--- config.mk ---
export PLATFORM = ihp-sg13g2
export DESIGN_NAME = seq_unlock_fsm
export DESIGN_NICKNAME = d
export VERILOG_FILES = /design/src/rtl/seq_unlock_pkg.sv /design/src/rtl/seq_unlock_pattern_mem.sv /design/src/rtl/seq_unlock_fsm.sv
export SDC_FILE = /design/constraint.sdc
export NUM_CORES = 1
export LEC_CHECK = 0
export BUFFER_PORTS_ARGS = -buffer_cell sg13g2_buf_2
export CORE_ASPECT_RATIO = 1.1
export CORE_MARGIN = 35
export CORE_UTILIZATION = 55
export CTS_BUF_LIST = sg13g2_buf_4 sg13g2_buf_8
export CTS_CLUSTER_SIZE = 5
export DETAILED_ROUTE_END_ITERATION = 6
export GPL_TIMING_DRIVEN = 1
export PLACE_DENSITY = 0.85
export REMOVE_ABC_BUFFERS = 1
export SKIP_LAST_GASP = 1
export SYNTH_ARGS = -nofsm -noshare
export SYNTH_HDL_FRONTEND = slang
export SYNTH_SLANG_ARGS = --single-unit
--- constraint.sdc ---
create_clock -name clk -period 2.6 [get_ports clk]
set_clock_uncertainty 0.2 [all_clocks]
set_input_delay 0.39 -clock clk [delete_from_list [all_inputs] [get_ports clk]]
set_output_delay 0.39 -clock clk [all_outputs]
set_load 0.02 [all_outputs]
--- src/rtl/seq_unlock_pkg.sv ---
// Purpose : shared state encoding and default sizes for the sequence unlock matcher.
// Latency : n/a (types and constants only).
// Backpressure: n/a.
package seq_unlock_pkg;

    localparam int DEF_W       = 8;
    localparam int DEF_MAX_LEN = 64;
    localparam int DEF_FAIL_W  = 8;

    typedef enum logic [1:0] {
        ST_DISARMED = 2'd0,
        ST_ARMED    = 2'd1,
        ST_SOLVED   = 2'd2,
        ST_LOCKED   = 2'd3
    } state_e;

endpackage

--- src/rtl/seq_unlock_pattern_mem.sv ---
// Purpose : MAX_LEN x W pattern register file, one write port, two combinational read ports.
// Latency : write visible on the read ports the cycle after the write strobe; reads are combinational.
// Backpressure: none; every write strobe is accepted.
//
// Ports: clk/rst_n (sync active-low, clears every entry), we/wr_addr/wr_data (write,
// addresses >= MAX_LEN ignored), rd_addr/rd_data (indexed read, 0 when out of range),
// rd0_data (entry 0, used for resync).
module seq_unlock_pattern_mem
    import seq_unlock_pkg::*;
#(
    parameter int W       = DEF_W,
    parameter int MAX_LEN = DEF_MAX_LEN,
    parameter int IDX_W   = $clog2(MAX_LEN + 1)
) (
    input  logic             clk,
    input  logic             rst_n,
    input  logic             we,
    input  logic [IDX_W-1:0] wr_addr,
    input  logic [W-1:0]     wr_data,
    input  logic [IDX_W-1:0] rd_addr,
    output logic [W-1:0]     rd_data,
    output logic [W-1:0]     rd0_data
);

    localparam int               AW    = (MAX_LEN > 1) ? $clog2(MAX_LEN) : 1;
    localparam logic [IDX_W-1:0] DEPTH = IDX_W'(MAX_LEN);

    logic [W-1:0] mem [MAX_LEN];

    always_ff @(posedge clk) begin
        if (!rst_n) begin
            for (int i = 0; i < MAX_LEN; i++) begin
                mem[i] <= '0;
            end
        end else if (we && (wr_addr < DEPTH)) begin
            mem[wr_addr[AW-1:0]] <= wr_data;
        end
    end

    // idx can sit at len == MAX_LEN once solved; that address is not backed by storage.
    assign rd_data  = (rd_addr < DEPTH) ? mem[rd_addr[AW-1:0]] : '0;
    assign rd0_data = mem[0];

endmodule

--- src/rtl/seq_unlock_fsm.sv ---
// Purpose : programmable sequence matcher; raises sticky solved after cfg_len in-order symbol matches.
// Latency : 1 cycle from the final matching di beat to solved/idx update.
// Backpressure: none; one symbol consumed per di_valid beat, dropped when clear or a cfg write shares the cycle.
//
// Ports: clk, rst_n (sync active-low), clear (restart + unlock), cfg_we/cfg_addr/cfg_data
// (pattern write), cfg_len_we/cfg_len (length write, clamped to MAX_LEN), di_valid/di (symbol
// stream), idx (symbols matched), solved, locked, fail_cnt (saturating mismatch count).
module seq_unlock_fsm
    import seq_unlock_pkg::*;
#(
    parameter int W         = DEF_W,
    parameter int MAX_LEN   = DEF_MAX_LEN,
    parameter int IDX_W     = $clog2(MAX_LEN + 1),
    parameter int XOR_IDX   = 1,
    parameter int RESYNC    = 1,
    parameter int MAX_FAILS = 0,
    parameter int FAIL_W    = DEF_FAIL_W
) (
    input  logic              clk,
    input  logic              rst_n,
    input  logic              clear,
    input  logic              cfg_we,
    input  logic [IDX_W-1:0]  cfg_addr,
    input  logic [W-1:0]      cfg_data,
    input  logic              cfg_len_we,
    input  logic [IDX_W-1:0]  cfg_len,
    input  logic              di_valid,
    input  logic [W-1:0]      di,
    output logic [IDX_W-1:0]  idx,
    output logic              solved,
    output logic              locked,
    output logic [FAIL_W-1:0] fail_cnt
);

    localparam logic [IDX_W-1:0] DEPTH = IDX_W'(MAX_LEN);
    localparam logic [31:0]      MAXF  = 32'(MAX_FAILS);

    state_e            state_q, state_d;
    logic [IDX_W-1:0]  len_q, len_d, idx_d, len_wr;
    logic [FAIL_W-1:0] fail_d, fail_inc;
    logic [W-1:0]      pat_cur, pat_first, key;
    logic              cfg_any, match, resync_hit;

    // A cfg write that coincides with clear is discarded, so the store is gated here too.
    seq_unlock_pattern_mem #(
        .W       (W),
        .MAX_LEN (MAX_LEN),
        .IDX_W   (IDX_W)
    ) u_mem (
        .clk      (clk),
        .rst_n    (rst_n),
        .we       (cfg_we && !clear),
        .wr_addr  (cfg_addr),
        .wr_data  (cfg_data),
        .rd_addr  (idx),
        .rd_data  (pat_cur),
        .rd0_data (pat_first)
    );

    assign cfg_any    = cfg_we | cfg_len_we;
    assign len_wr     = (cfg_len > DEPTH) ? DEPTH : cfg_len;
    // The index is folded into the symbol so a replayed byte stream at the wrong offset never matches.
    assign key        = (XOR_IDX != 0) ? (di ^ W'(idx)) : di;
    assign match      = (key == pat_cur);
    // Resync compares the raw symbol: at index 0 the XOR term is zero anyway.
    assign resync_hit = (RESYNC != 0) && (di == pat_first);
    assign fail_inc   = (&fail_cnt) ? fail_cnt : fail_cnt + 1'b1;

    // State register (plus the index/length/fail datapath registers it owns)
    always_ff @(posedge clk) begin
        if (!rst_n) begin
            state_q  <= ST_DISARMED;
            idx      <= '0;
            len_q    <= '0;
            fail_cnt <= '0;
        end else begin
            state_q  <= state_d;
            idx      <= idx_d;
            len_q    <= len_d;
            fail_cnt <= fail_d;
        end
    end

    // Next-state logic
    always_comb begin
        state_d = state_q;
        idx_d   = idx;
        len_d   = len_q;
        fail_d  = fail_cnt;

        if (clear) begin
            idx_d   = '0;
            fail_d  = '0;
            state_d = (len_q == '0) ? ST_DISARMED : ST_ARMED;
        end else if (cfg_any) begin
            if (cfg_len_we) begin
                len_d = len_wr;
            end
            idx_d = '0;
            // Reprogramming does not lift a lockout; only clear or reset does.
            if (state_q != ST_LOCKED) begin
                state_d = (len_d == '0) ? ST_DISARMED : ST_ARMED;
            end
        end else if (di_valid && (state_q == ST_ARMED)) begin
            if (match) begin
                idx_d = idx + 1'b1;
                if (idx_d == len_q) begin
                    state_d = ST_SOLVED;
                end
            end else begin
                fail_d = fail_inc;
                if (resync_hit) begin
                    idx_d = IDX_W'(1);
                    if (len_q == IDX_W'(1)) begin
                        state_d = ST_SOLVED;
                    end
                end else begin
                    idx_d = '0;
                end
                if ((MAX_FAILS != 0) && (32'(fail_d) >= MAXF)) begin
                    state_d = ST_LOCKED;
                    idx_d   = '0;
                end
            end
        end
    end

    // Output decode
    always_comb begin
        solved = (state_q == ST_SOLVED);
        locked = (state_q == ST_LOCKED);
    end

endmodule

--- ihp-sg13g2_excerpts/config.mk ---
# Excerpt of ihp-sg13g2/config.mk
# The design's config.mk overrides what is set with ?=.
export DONT_USE_CELLS += \
sg13g2_lgcp_1 \
sg13g2_sighold \
sg13g2_slgcp_1 \
sg13g2_dfrbp_2
export CORE_MARGIN ?= 17.5
export PLACE_DENSITY ?= 0.65
export MIN_ROUTING_LAYER    ?= Metal2
export MAX_ROUTING_LAYER    ?= Metal5
--- ihp-sg13g2_excerpts/tech.lef ---
# Excerpt of ihp-sg13g2/lef/sg13g2_tech.lef
LAYER Metal2
  TYPE ROUTING ;
  DIRECTION VERTICAL ;
  PITCH 0.48 ;
  WIDTH 0.20 ;
END Metal2
LAYER Metal3
  TYPE ROUTING ;
  DIRECTION HORIZONTAL ;
  PITCH 0.42 ;
  WIDTH 0.20 ;
END Metal3
LAYER Metal4
  TYPE ROUTING ;
  DIRECTION VERTICAL ;
  PITCH 0.48 ;
  WIDTH 0.20 ;
END Metal4
LAYER Metal5
  TYPE ROUTING ;
  DIRECTION HORIZONTAL ;
  PITCH 0.42 ;
  WIDTH 0.20 ;
END Metal5
# Excerpt of ihp-sg13g2/lef/sg13g2_stdcell.lef
SITE CoreSite
  CLASS CORE ;
  SIZE 0.48 BY 3.78 ;
END CoreSite
--- ihp-sg13g2_excerpts/setRC.tcl ---
# Excerpt of ihp-sg13g2/setRC.tcl
# Resistance in kohm and capacitance in pF, per um of wire. Final timing uses extracted values instead.
set_layer_rc -layer Metal2 -resistance 2.53519E-03 -capacitance 1.69121E-04
set_layer_rc -layer Metal3 -resistance 1.54329E-03 -capacitance 1.82832E-04
set_layer_rc -layer Metal4 -resistance 6.31424E-04 -capacitance 1.66454E-04
set_layer_rc -layer Metal5 -resistance 6.84051E-04 -capacitance 8.57431E-05
set_wire_rc -signal -resistance 2.07259E-03 -capacitance 1.73072E-04
set_wire_rc -clock -resistance 2.48603E-03 -capacitance 1.44812E-04
--- ihp-sg13g2_excerpts/cells.lib ---
/* Parts of the Liberty data used for synthesis and timing (excerpt, values as in the source).
   Cells: for some kinds of gate, the type with the most instances after synthesis. It also covers
   part of the worst setup path after synthesis. Some of that path's arcs have their delay table, in
   full. Other cells, attributes and tables are omitted. */
/* ihp-sg13g2/lib/sg13g2_stdcell_typ_1p20V_25C.lib */
library (sg13g2_stdcell_typ_1p20V_25C) {
  delay_model : table_lookup;
  capacitive_load_unit (1,pf);
  leakage_power_unit : "1pW";
  time_unit : "1ns";
  voltage_unit : "1V";
  input_threshold_pct_fall : 50;
  input_threshold_pct_rise : 50;
  nom_temperature : 25;
  nom_voltage : 1.2;
  output_threshold_pct_fall : 50;
  output_threshold_pct_rise : 50;
  slew_lower_threshold_pct_fall : 20;
  slew_lower_threshold_pct_rise : 20;
  slew_upper_threshold_pct_fall : 80;
  slew_upper_threshold_pct_rise : 80;
  operating_conditions (sg13g2_stdcell_typ_1p20V_25C) {
    process : 1;
    temperature : 25;
    voltage : 1.2;
  }
  lu_table_template (TIMING_DELAY_7x7ds1) {
    variable_1 : input_net_transition;
    variable_2 : total_output_net_capacitance;
  }
  cell (sg13g2_buf_16) {
    area : 45.36;
    pin (X) {
      direction : "output";
      function : "A";
      max_capacitance : 4.8;
      timing () {
        related_pin : "A";
        timing_sense : positive_unate;
        timing_type : combinational;
        cell_rise (TIMING_DELAY_7x7ds1) {
          index_1 ("0.0186, 0.0966, 0.174, 0.3294, 0.6408, 1.263, 2.5074");
          index_2 ("0.001, 0.3744, 0.624, 1.0368, 1.728, 2.88, 4.8");
          values ( \
            "0.0559696, 0.129942, 0.174003, 0.246122, 0.366899, 0.567565, 0.901839", \
            "0.09361, 0.168776, 0.212744, 0.284899, 0.405533, 0.606663, 0.940961", \
            "0.118026, 0.195208, 0.238981, 0.311206, 0.431669, 0.632459, 0.966917", \
            "0.153532, 0.234971, 0.278392, 0.350112, 0.470125, 0.670778, 1.00496", \
            "0.20233, 0.294003, 0.336776, 0.408536, 0.527923, 0.72739, 1.06152", \
            "0.267844, 0.375442, 0.419163, 0.490642, 0.60992, 0.808407, 1.14129", \
            "0.357741, 0.487835, 0.534002, 0.609052, 0.728364, 0.926306, 1.25873" \
          );
        }
      }
    }
    pin (A) {
      direction : "input";
      capacitance : 0.0170499;
    }
  }
  cell (sg13g2_dfrbpq_1) {
    area : 48.9888;
    cell_leakage_power : 510.516;
    pin (Q) {
      direction : "output";
      function : "IQ";
      max_capacitance : 0.3;
    }
    pin (CLK) {
      direction : "input";
      capacitance : 0.00276968;
    }
    pin (D) {
      direction : "input";
      capacitance : 0.00141962;
    }
    pin (RESET_B) {
      direction : "input";
      capacitance : 0.00508666;
    }
    ff (IQ,IQN) {
      clear : "RESET_B'";
      clocked_on : "CLK";
      next_state : "D";
    }
  }
  cell (sg13g2_mux2_1) {
    area : 18.144;
    pin (X) {
      direction : "output";
      function : "(!S*A0)+(S*A1)";
      max_capacitance : 0.3;
      timing () {
        related_pin : "A1";
        timing_sense : positive_unate;
        timing_type : combinational;
        cell_fall (TIMING_DELAY_7x7ds1) {
          index_1 ("0.0186, 0.0966, 0.174, 0.3294, 0.6408, 1.263, 2.5074");
          index_2 ("0.001, 0.0234, 0.039, 0.0648, 0.108, 0.18, 0.3");
          values ( \
            "0.0969935, 0.171768, 0.209285, 0.267736, 0.364094, 0.52397, 0.790293", \
            "0.128675, 0.204437, 0.242149, 0.300674, 0.397011, 0.557194, 0.823168", \
            "0.152699, 0.230586, 0.268573, 0.327502, 0.423945, 0.58401, 0.850178", \
            "0.188545, 0.271794, 0.310339, 0.370033, 0.467021, 0.627078, 0.893433", \
            "0.239042, 0.332715, 0.372456, 0.432614, 0.529993, 0.690466, 0.957403", \
            "0.306832, 0.41617, 0.459313, 0.521213, 0.618894, 0.779639, 1.04617", \
            "0.400154, 0.532625, 0.581955, 0.649399, 0.748703, 0.910653, 1.17651" \
          );
        }
      }
    }
    pin (A0) {
      direction : "input";
      capacitance : 0.00278055;
    }
    pin (A1) {
      direction : "input";
      capacitance : 0.00288461;
    }
    pin (S) {
      direction : "input";
      capacitance : 0.00505031;
    }
  }
  cell (sg13g2_nand2_1) {
    area : 7.2576;
    cell_leakage_power : 81.2456;
    pin (Y) {
      direction : "output";
      function : "!(A*B)";
      max_capacitance : 0.3;
    }
    pin (A) {
      direction : "input";
      capacitance : 0.00288593;
    }
    pin (B) {
      direction : "input";
      capacitance : 0.00297812;
    }
  }
  cell (sg13g2_o21ai_1) {
    area : 9.072;
    cell_leakage_power : 126.64;
    pin (Y) {
      direction : "output";
      function : "!((A1+A2)*B1)";
      max_capacitance : 0.3;
    }
    pin (A1) {
      direction : "input";
      capacitance : 0.00337155;
    }
    pin (A2) {
      direction : "input";
      capacitance : 0.0033406;
    }
    pin (B1) {
      direction : "input";
      capacitance : 0.00320963;
    }
  }
  cell (sg13g2_or3_1) {
    area : 12.7008;
    pin (X) {
      direction : "output";
      function : "(A+B+C)";
      max_capacitance : 0.3;
      timing () {
        related_pin : "B";
        timing_sense : positive_unate;
        timing_type : combinational;
        cell_fall (TIMING_DELAY_7x7ds1) {
          index_1 ("0.0186, 0.0966, 0.174, 0.3294, 0.6408, 1.263, 2.5074");
          index_2 ("0.001, 0.0234, 0.039, 0.0648, 0.108, 0.18, 0.3");
          values ( \
            "0.128107, 0.203094, 0.240933, 0.300179, 0.396809, 0.556906, 0.823261", \
            "0.156272, 0.231527, 0.269774, 0.328907, 0.425563, 0.585704, 0.852069", \
            "0.177169, 0.254006, 0.292505, 0.351961, 0.448708, 0.608977, 0.87564", \
            "0.209146, 0.28931, 0.328312, 0.388304, 0.485781, 0.645965, 0.91237", \
            "0.253286, 0.340232, 0.380473, 0.440705, 0.538595, 0.699444, 0.966367", \
            "0.31122, 0.411361, 0.453286, 0.516435, 0.613602, 0.774322, 1.04102", \
            "0.38955, 0.50993, 0.557556, 0.623937, 0.725409, 0.886033, 1.15326" \
          );
        }
      }
    }
    pin (A) {
      direction : "input";
      capacitance : 0.00259423;
    }
    pin (B) {
      direction : "input";
      capacitance : 0.00252763;
    }
    pin (C) {
      direction : "input";
      capacitance : 0.00240308;
    }
  }
}
[Use of the excerpt's cells after synthesis]
Instances and area
  nand2_1: number 544, area of all instances 3948.1 µm²
  dfrbpq_1: number 542, area of all instances 26551.9 µm²
  o21ai_1: number 537, area of all instances 4871.7 µm²
  mux2_1: number 89, area of all instances 1614.8 µm²
  buf_16: number 7, area of all instances 317.5 µm²
  or3_1: number 3, area of all instances 38.1 µm²
  other types (33): number 1188, area of all instances 14042.9 µm²
  total: number 2910, area of all instances 51385.1 µm²

[Cell delays on the worst setup path before layout]
OpenSTA, ideal clock, no wires.
Launch
  kind: register -> register
  launch clock arrival: 0.0000 ns
Arc by arc
  dfrbpq_1: arc CLK to Q, edge in and out rise to rise, input transition 0.0000 ns, fanout 1, load capacitance 0.0173 pF, arc delay 0.1948 ns
  buf_16: arc A to X, edge in and out rise to rise, input transition 0.0798 ns, fanout 10, load capacitance 0.1047 pF, arc delay 0.1063 ns
  buf_16: arc A to X, edge in and out rise to rise, input transition 0.0420 ns, fanout 9, load capacitance 0.1174 pF, arc delay 0.0904 ns
  buf_16: arc A to X, edge in and out rise to rise, input transition 0.0436 ns, fanout 10, load capacitance 0.0746 pF, arc delay 0.0827 ns
  mux4_1: arc S0 to X, edge in and out rise to fall, input transition 0.0334 ns, fanout 1, load capacitance 0.0028 pF, arc delay 0.2088 ns
  mux4_1: arc A3 to X, edge in and out fall to fall, input transition 0.0379 ns, fanout 1, load capacitance 0.0028 pF, arc delay 0.1859 ns
  mux2_1: arc A1 to X, edge in and out fall to fall, input transition 0.0381 ns, fanout 2, load capacitance 0.0057 pF, arc delay 0.1206 ns
  a221oi_1: arc B2 to Y, edge in and out fall to rise, input transition 0.0432 ns, fanout 1, load capacitance 0.0031 pF, arc delay 0.1354 ns
  nand4_1: arc D to Y, edge in and out rise to fall, input transition 0.1097 ns, fanout 2, load capacitance 0.0082 pF, arc delay 0.1707 ns
  or3_1: arc B to X, edge in and out fall to fall, input transition 0.1312 ns, fanout 1, load capacitance 0.0022 pF, arc delay 0.1698 ns
  buf_1: arc A to X, edge in and out fall to fall, input transition 0.0331 ns, fanout 4, load capacitance 0.0131 pF, arc delay 0.0888 ns
  o21ai_1: arc A1 to Y, edge in and out fall to rise, input transition 0.0500 ns, fanout 2, load capacitance 0.0086 pF, arc delay 0.1318 ns
  mux2_1: arc S to X, edge in and out rise to fall, input transition 0.1229 ns, fanout 1, load capacitance 0.0014 pF, arc delay 0.1805 ns
At the end point
  arrival time: 1.8666 ns
  data required time: 2.2782 ns
  setup slack: 0.4116 ns

==> results.txt <==
outcome - finished with violations
failing checks - fanout limit
RSZ-0062 raised after global routing - true
fin crit share - 98.5%
H-tree depth - 4
Arrival @ worst endpoint - 2600 ps
yosys warns - 1
Rows - 84
Reg area - 26,600 µm²
CTS Buffer Depth - 3
CTS tree - done
Hold Startpoint - cfg_data[7]
Pwr Density - 299 nW/µm²
final setup fails - 0
Worst-Margin Slew - 585 ps
final net count - 3,765
Residual DRC - 0
Synth Register Bits - 542
port buffer count - 52
Worst setup SP type - register
Vias per Instance - 6.63
Post-Syn Area - 51,400 µm²
most used cell, CP - buf_8
share of the synthesized area in the top cell type - 51.7%
CP top delay family - compound AO/OA/AOI/OAI gates
Num CTS Buffers - 126
max_cap viols - 0
WHS - 56.5 ps
max-fanout violation count - 1
DP HPWL - 92,800 µm
Hold Crit Class - in -> reg
commonest non-fill, non-tap cell in the layout - nand2_1
count of cell types in the netlist - 39
Starting Density - 55.5%
Post-DP Area - 56,100 µm²
via count - 24.7k
first-pass GRT wire length - 178,000 µm
worst hold path depth - 3
Reg clk slew, reported paths - 30 ps
core area - 92,500 µm²
Metal4 wire len - 11,600 µm
most frequent cells in the layout - 544 x nand2_1, 542 x tiehi, 539 x dfrbpq_1
Syn Area/Cell - 17.7 µm²
starting DRC count in detailed routing - 2,133
crit path buf inv count - 4
FMAX - 391 MHz
hold buffer count at CTS - 0
GR Util All Layers - 10.8%
Final Util - 64.3%
min Tclk post-route - 2560 ps
Pwr Total - 17.8 mW
Post-Synthesis Cells - 2,910
number of global-route vias before repair - 23.6k
Multi-input gate area - 21,000 µm²
IO Pins - 53
top cells by area, synth - dfrbpq_1 52%, o21ai_1 9.5%, nand2_1 7.7%
critical-path cell list - buf_16 -> buf_8 -> buf_8 -> mux4_1 -> a221oi_1 -> a22oi_1 -> nand3_1 -> nand4_1 -> or3_1 -> buf_1 -> o21ai_1 -> a21oi_1
cell accounting for the most synthesized area - dfrbpq_1
die footprint - 141,000 µm²
gr ovfl total - 0
Routed Antenna Nets - 0
Placer Congestion - 0.528
Finished Cell Area - 59,500 µm²
largest net degree at the start of global routing - 17
WL Metal2 - 58,400 µm
Worst-Skew Late Latency - 380 ps
antenna violations before repair - 0
WS Path Type - reg -> reg
synth-to-layout area growth - 15.7%
Pleak - 2420 nW
sequential area share after synthesis - 51.7%
Metal3 WL - 50,200 µm
Hold Crit Endpoint - u_mem.mem[57][7]
Die Width - 361 µm
CP max-delay cell - a221oi_1
Tap Cells - 0
Final Slew Violations - 0
Worst EP required - 2640 ps
DRT Wirelength - 121,000 µm
CP peak stage delay - 390 ps
root buffer cell - buf_8
Slew HR - 76.7%
drt first pass iters - 5
layout cell share with drive strength beyond 1 - 8.58%
Die H - 391 µm
Antenna diodes - 0
CP endpoint kind - register
Final Hold Vio Count - 0
post-DR wirelength/cell - 32.4 µm
flop2flop setup slack - 40 ps
top routing layer used - Metal5
Crit Path Max Fanout - 8
worst r2r path cells - 12
VDD IR max - 11.2 mV
fill count - 4,368
# clock sinks - 542
-- worst min-delay path: stages --
cell and delay, ps:
buf_2 100, nand2_1 50, o21ai_1 40
-- cell families after synthesis --
group	Yosys count	share of synthesized area (%)
AND/OR/NAND/NOR	1167	18.9
AO/OA/AOI/OAI	592	10.7
flip-flops	542	51.7
multiplexers	190	10.6
buffers and inverters	395	7.46
other	1	0.0141
XOR/XNOR	23	0.650
-- cell type report --
class,instances,share of cell area [%]
clock buffer,130,5.16
inverter,33,0.311
multi-input combinational,1972,35.4
sequential,542,44.7
tie,542,6.61
timing repair buffer,512,7.90
-- sequential cells by signal (all words and copies together), names as in the netlist, named ones only --
name / cells
idx: 7
u_mem.mem: 512
state_q: 2
fail_cnt: 8
len_q: 7
-- cells in the mapped netlist, drive strengths merged --
| master | n |
|---|---|
| nand3b | 3 |
| and4 | 5 |
| xor2 | 6 |
| nor2 | 85 |
| a221oi | 10 |
| buf | 362 |
| or3 | 3 |
| nand2 | 545 |
| mux2 | 89 |
| nand3 | 320 |
| inv | 33 |
| mux4 | 101 |
| dfrbpq | 542 |
| or4 | 7 |
| o21ai | 537 |
| tiehi | 1 |
| a21o | 6 |
| a22oi | 15 |
| nor3 | 35 |
| nor2b | 32 |
| and3 | 8 |
| nand4 | 25 |
| nand2b | 39 |
| xnor2 | 17 |
| a21oi | 24 |
| nor4 | 23 |
| and2 | 28 |
| or2 | 9 |
-- worst max-delay path by stage --
stage / from / endpoint / slack (ps) / cells after the start
floorplan: register / fail_cnt[4] / -2220 / 8
global route: register / fail_cnt[1] / -20 / 13
CTS: register / fail_cnt[1] / 0.2 / 12
finish: register / register / 40 / 12
detailed placement: register / fail_cnt[6] / -40 / 12
global placement: register / fail_cnt[4] / -10 / 12
-- repair_timing --
action | in CTS | in global routing
setup endpoints to repair | 23 | 23
resized for setup | 5 | 31
setup buffers | 2 | 7
pin swaps | 3 | 13
-- metrics by stage --
stage               setup slack [ps]  cells  TNS (ps)
finish                          40.2   3731         0
global route                   -20.5   3731     -61.2
CTS                            0.246   3724         0
detailed placement             -35.3   3592      -118
global placement               -13.8   3592     -41.0
floorplan                      -2220   3089    -49190
-- power breakdown --
group	switching [mW]	total [mW]	internal, mW
sequential	0.00749	11.3	11.3
clock	2.37	6.02	3.65
combinational	0.382	0.471	0.0883
-- per-layer routing --
metal / GRT usage [%] / vias up
Metal4: 1.51 / 59
Metal3: 16.1 / 1434
Metal5: 0.130 / -
Metal2: 26.5 / 11500
Metal1: - / 11700
(Power assumes the default switching activity.)
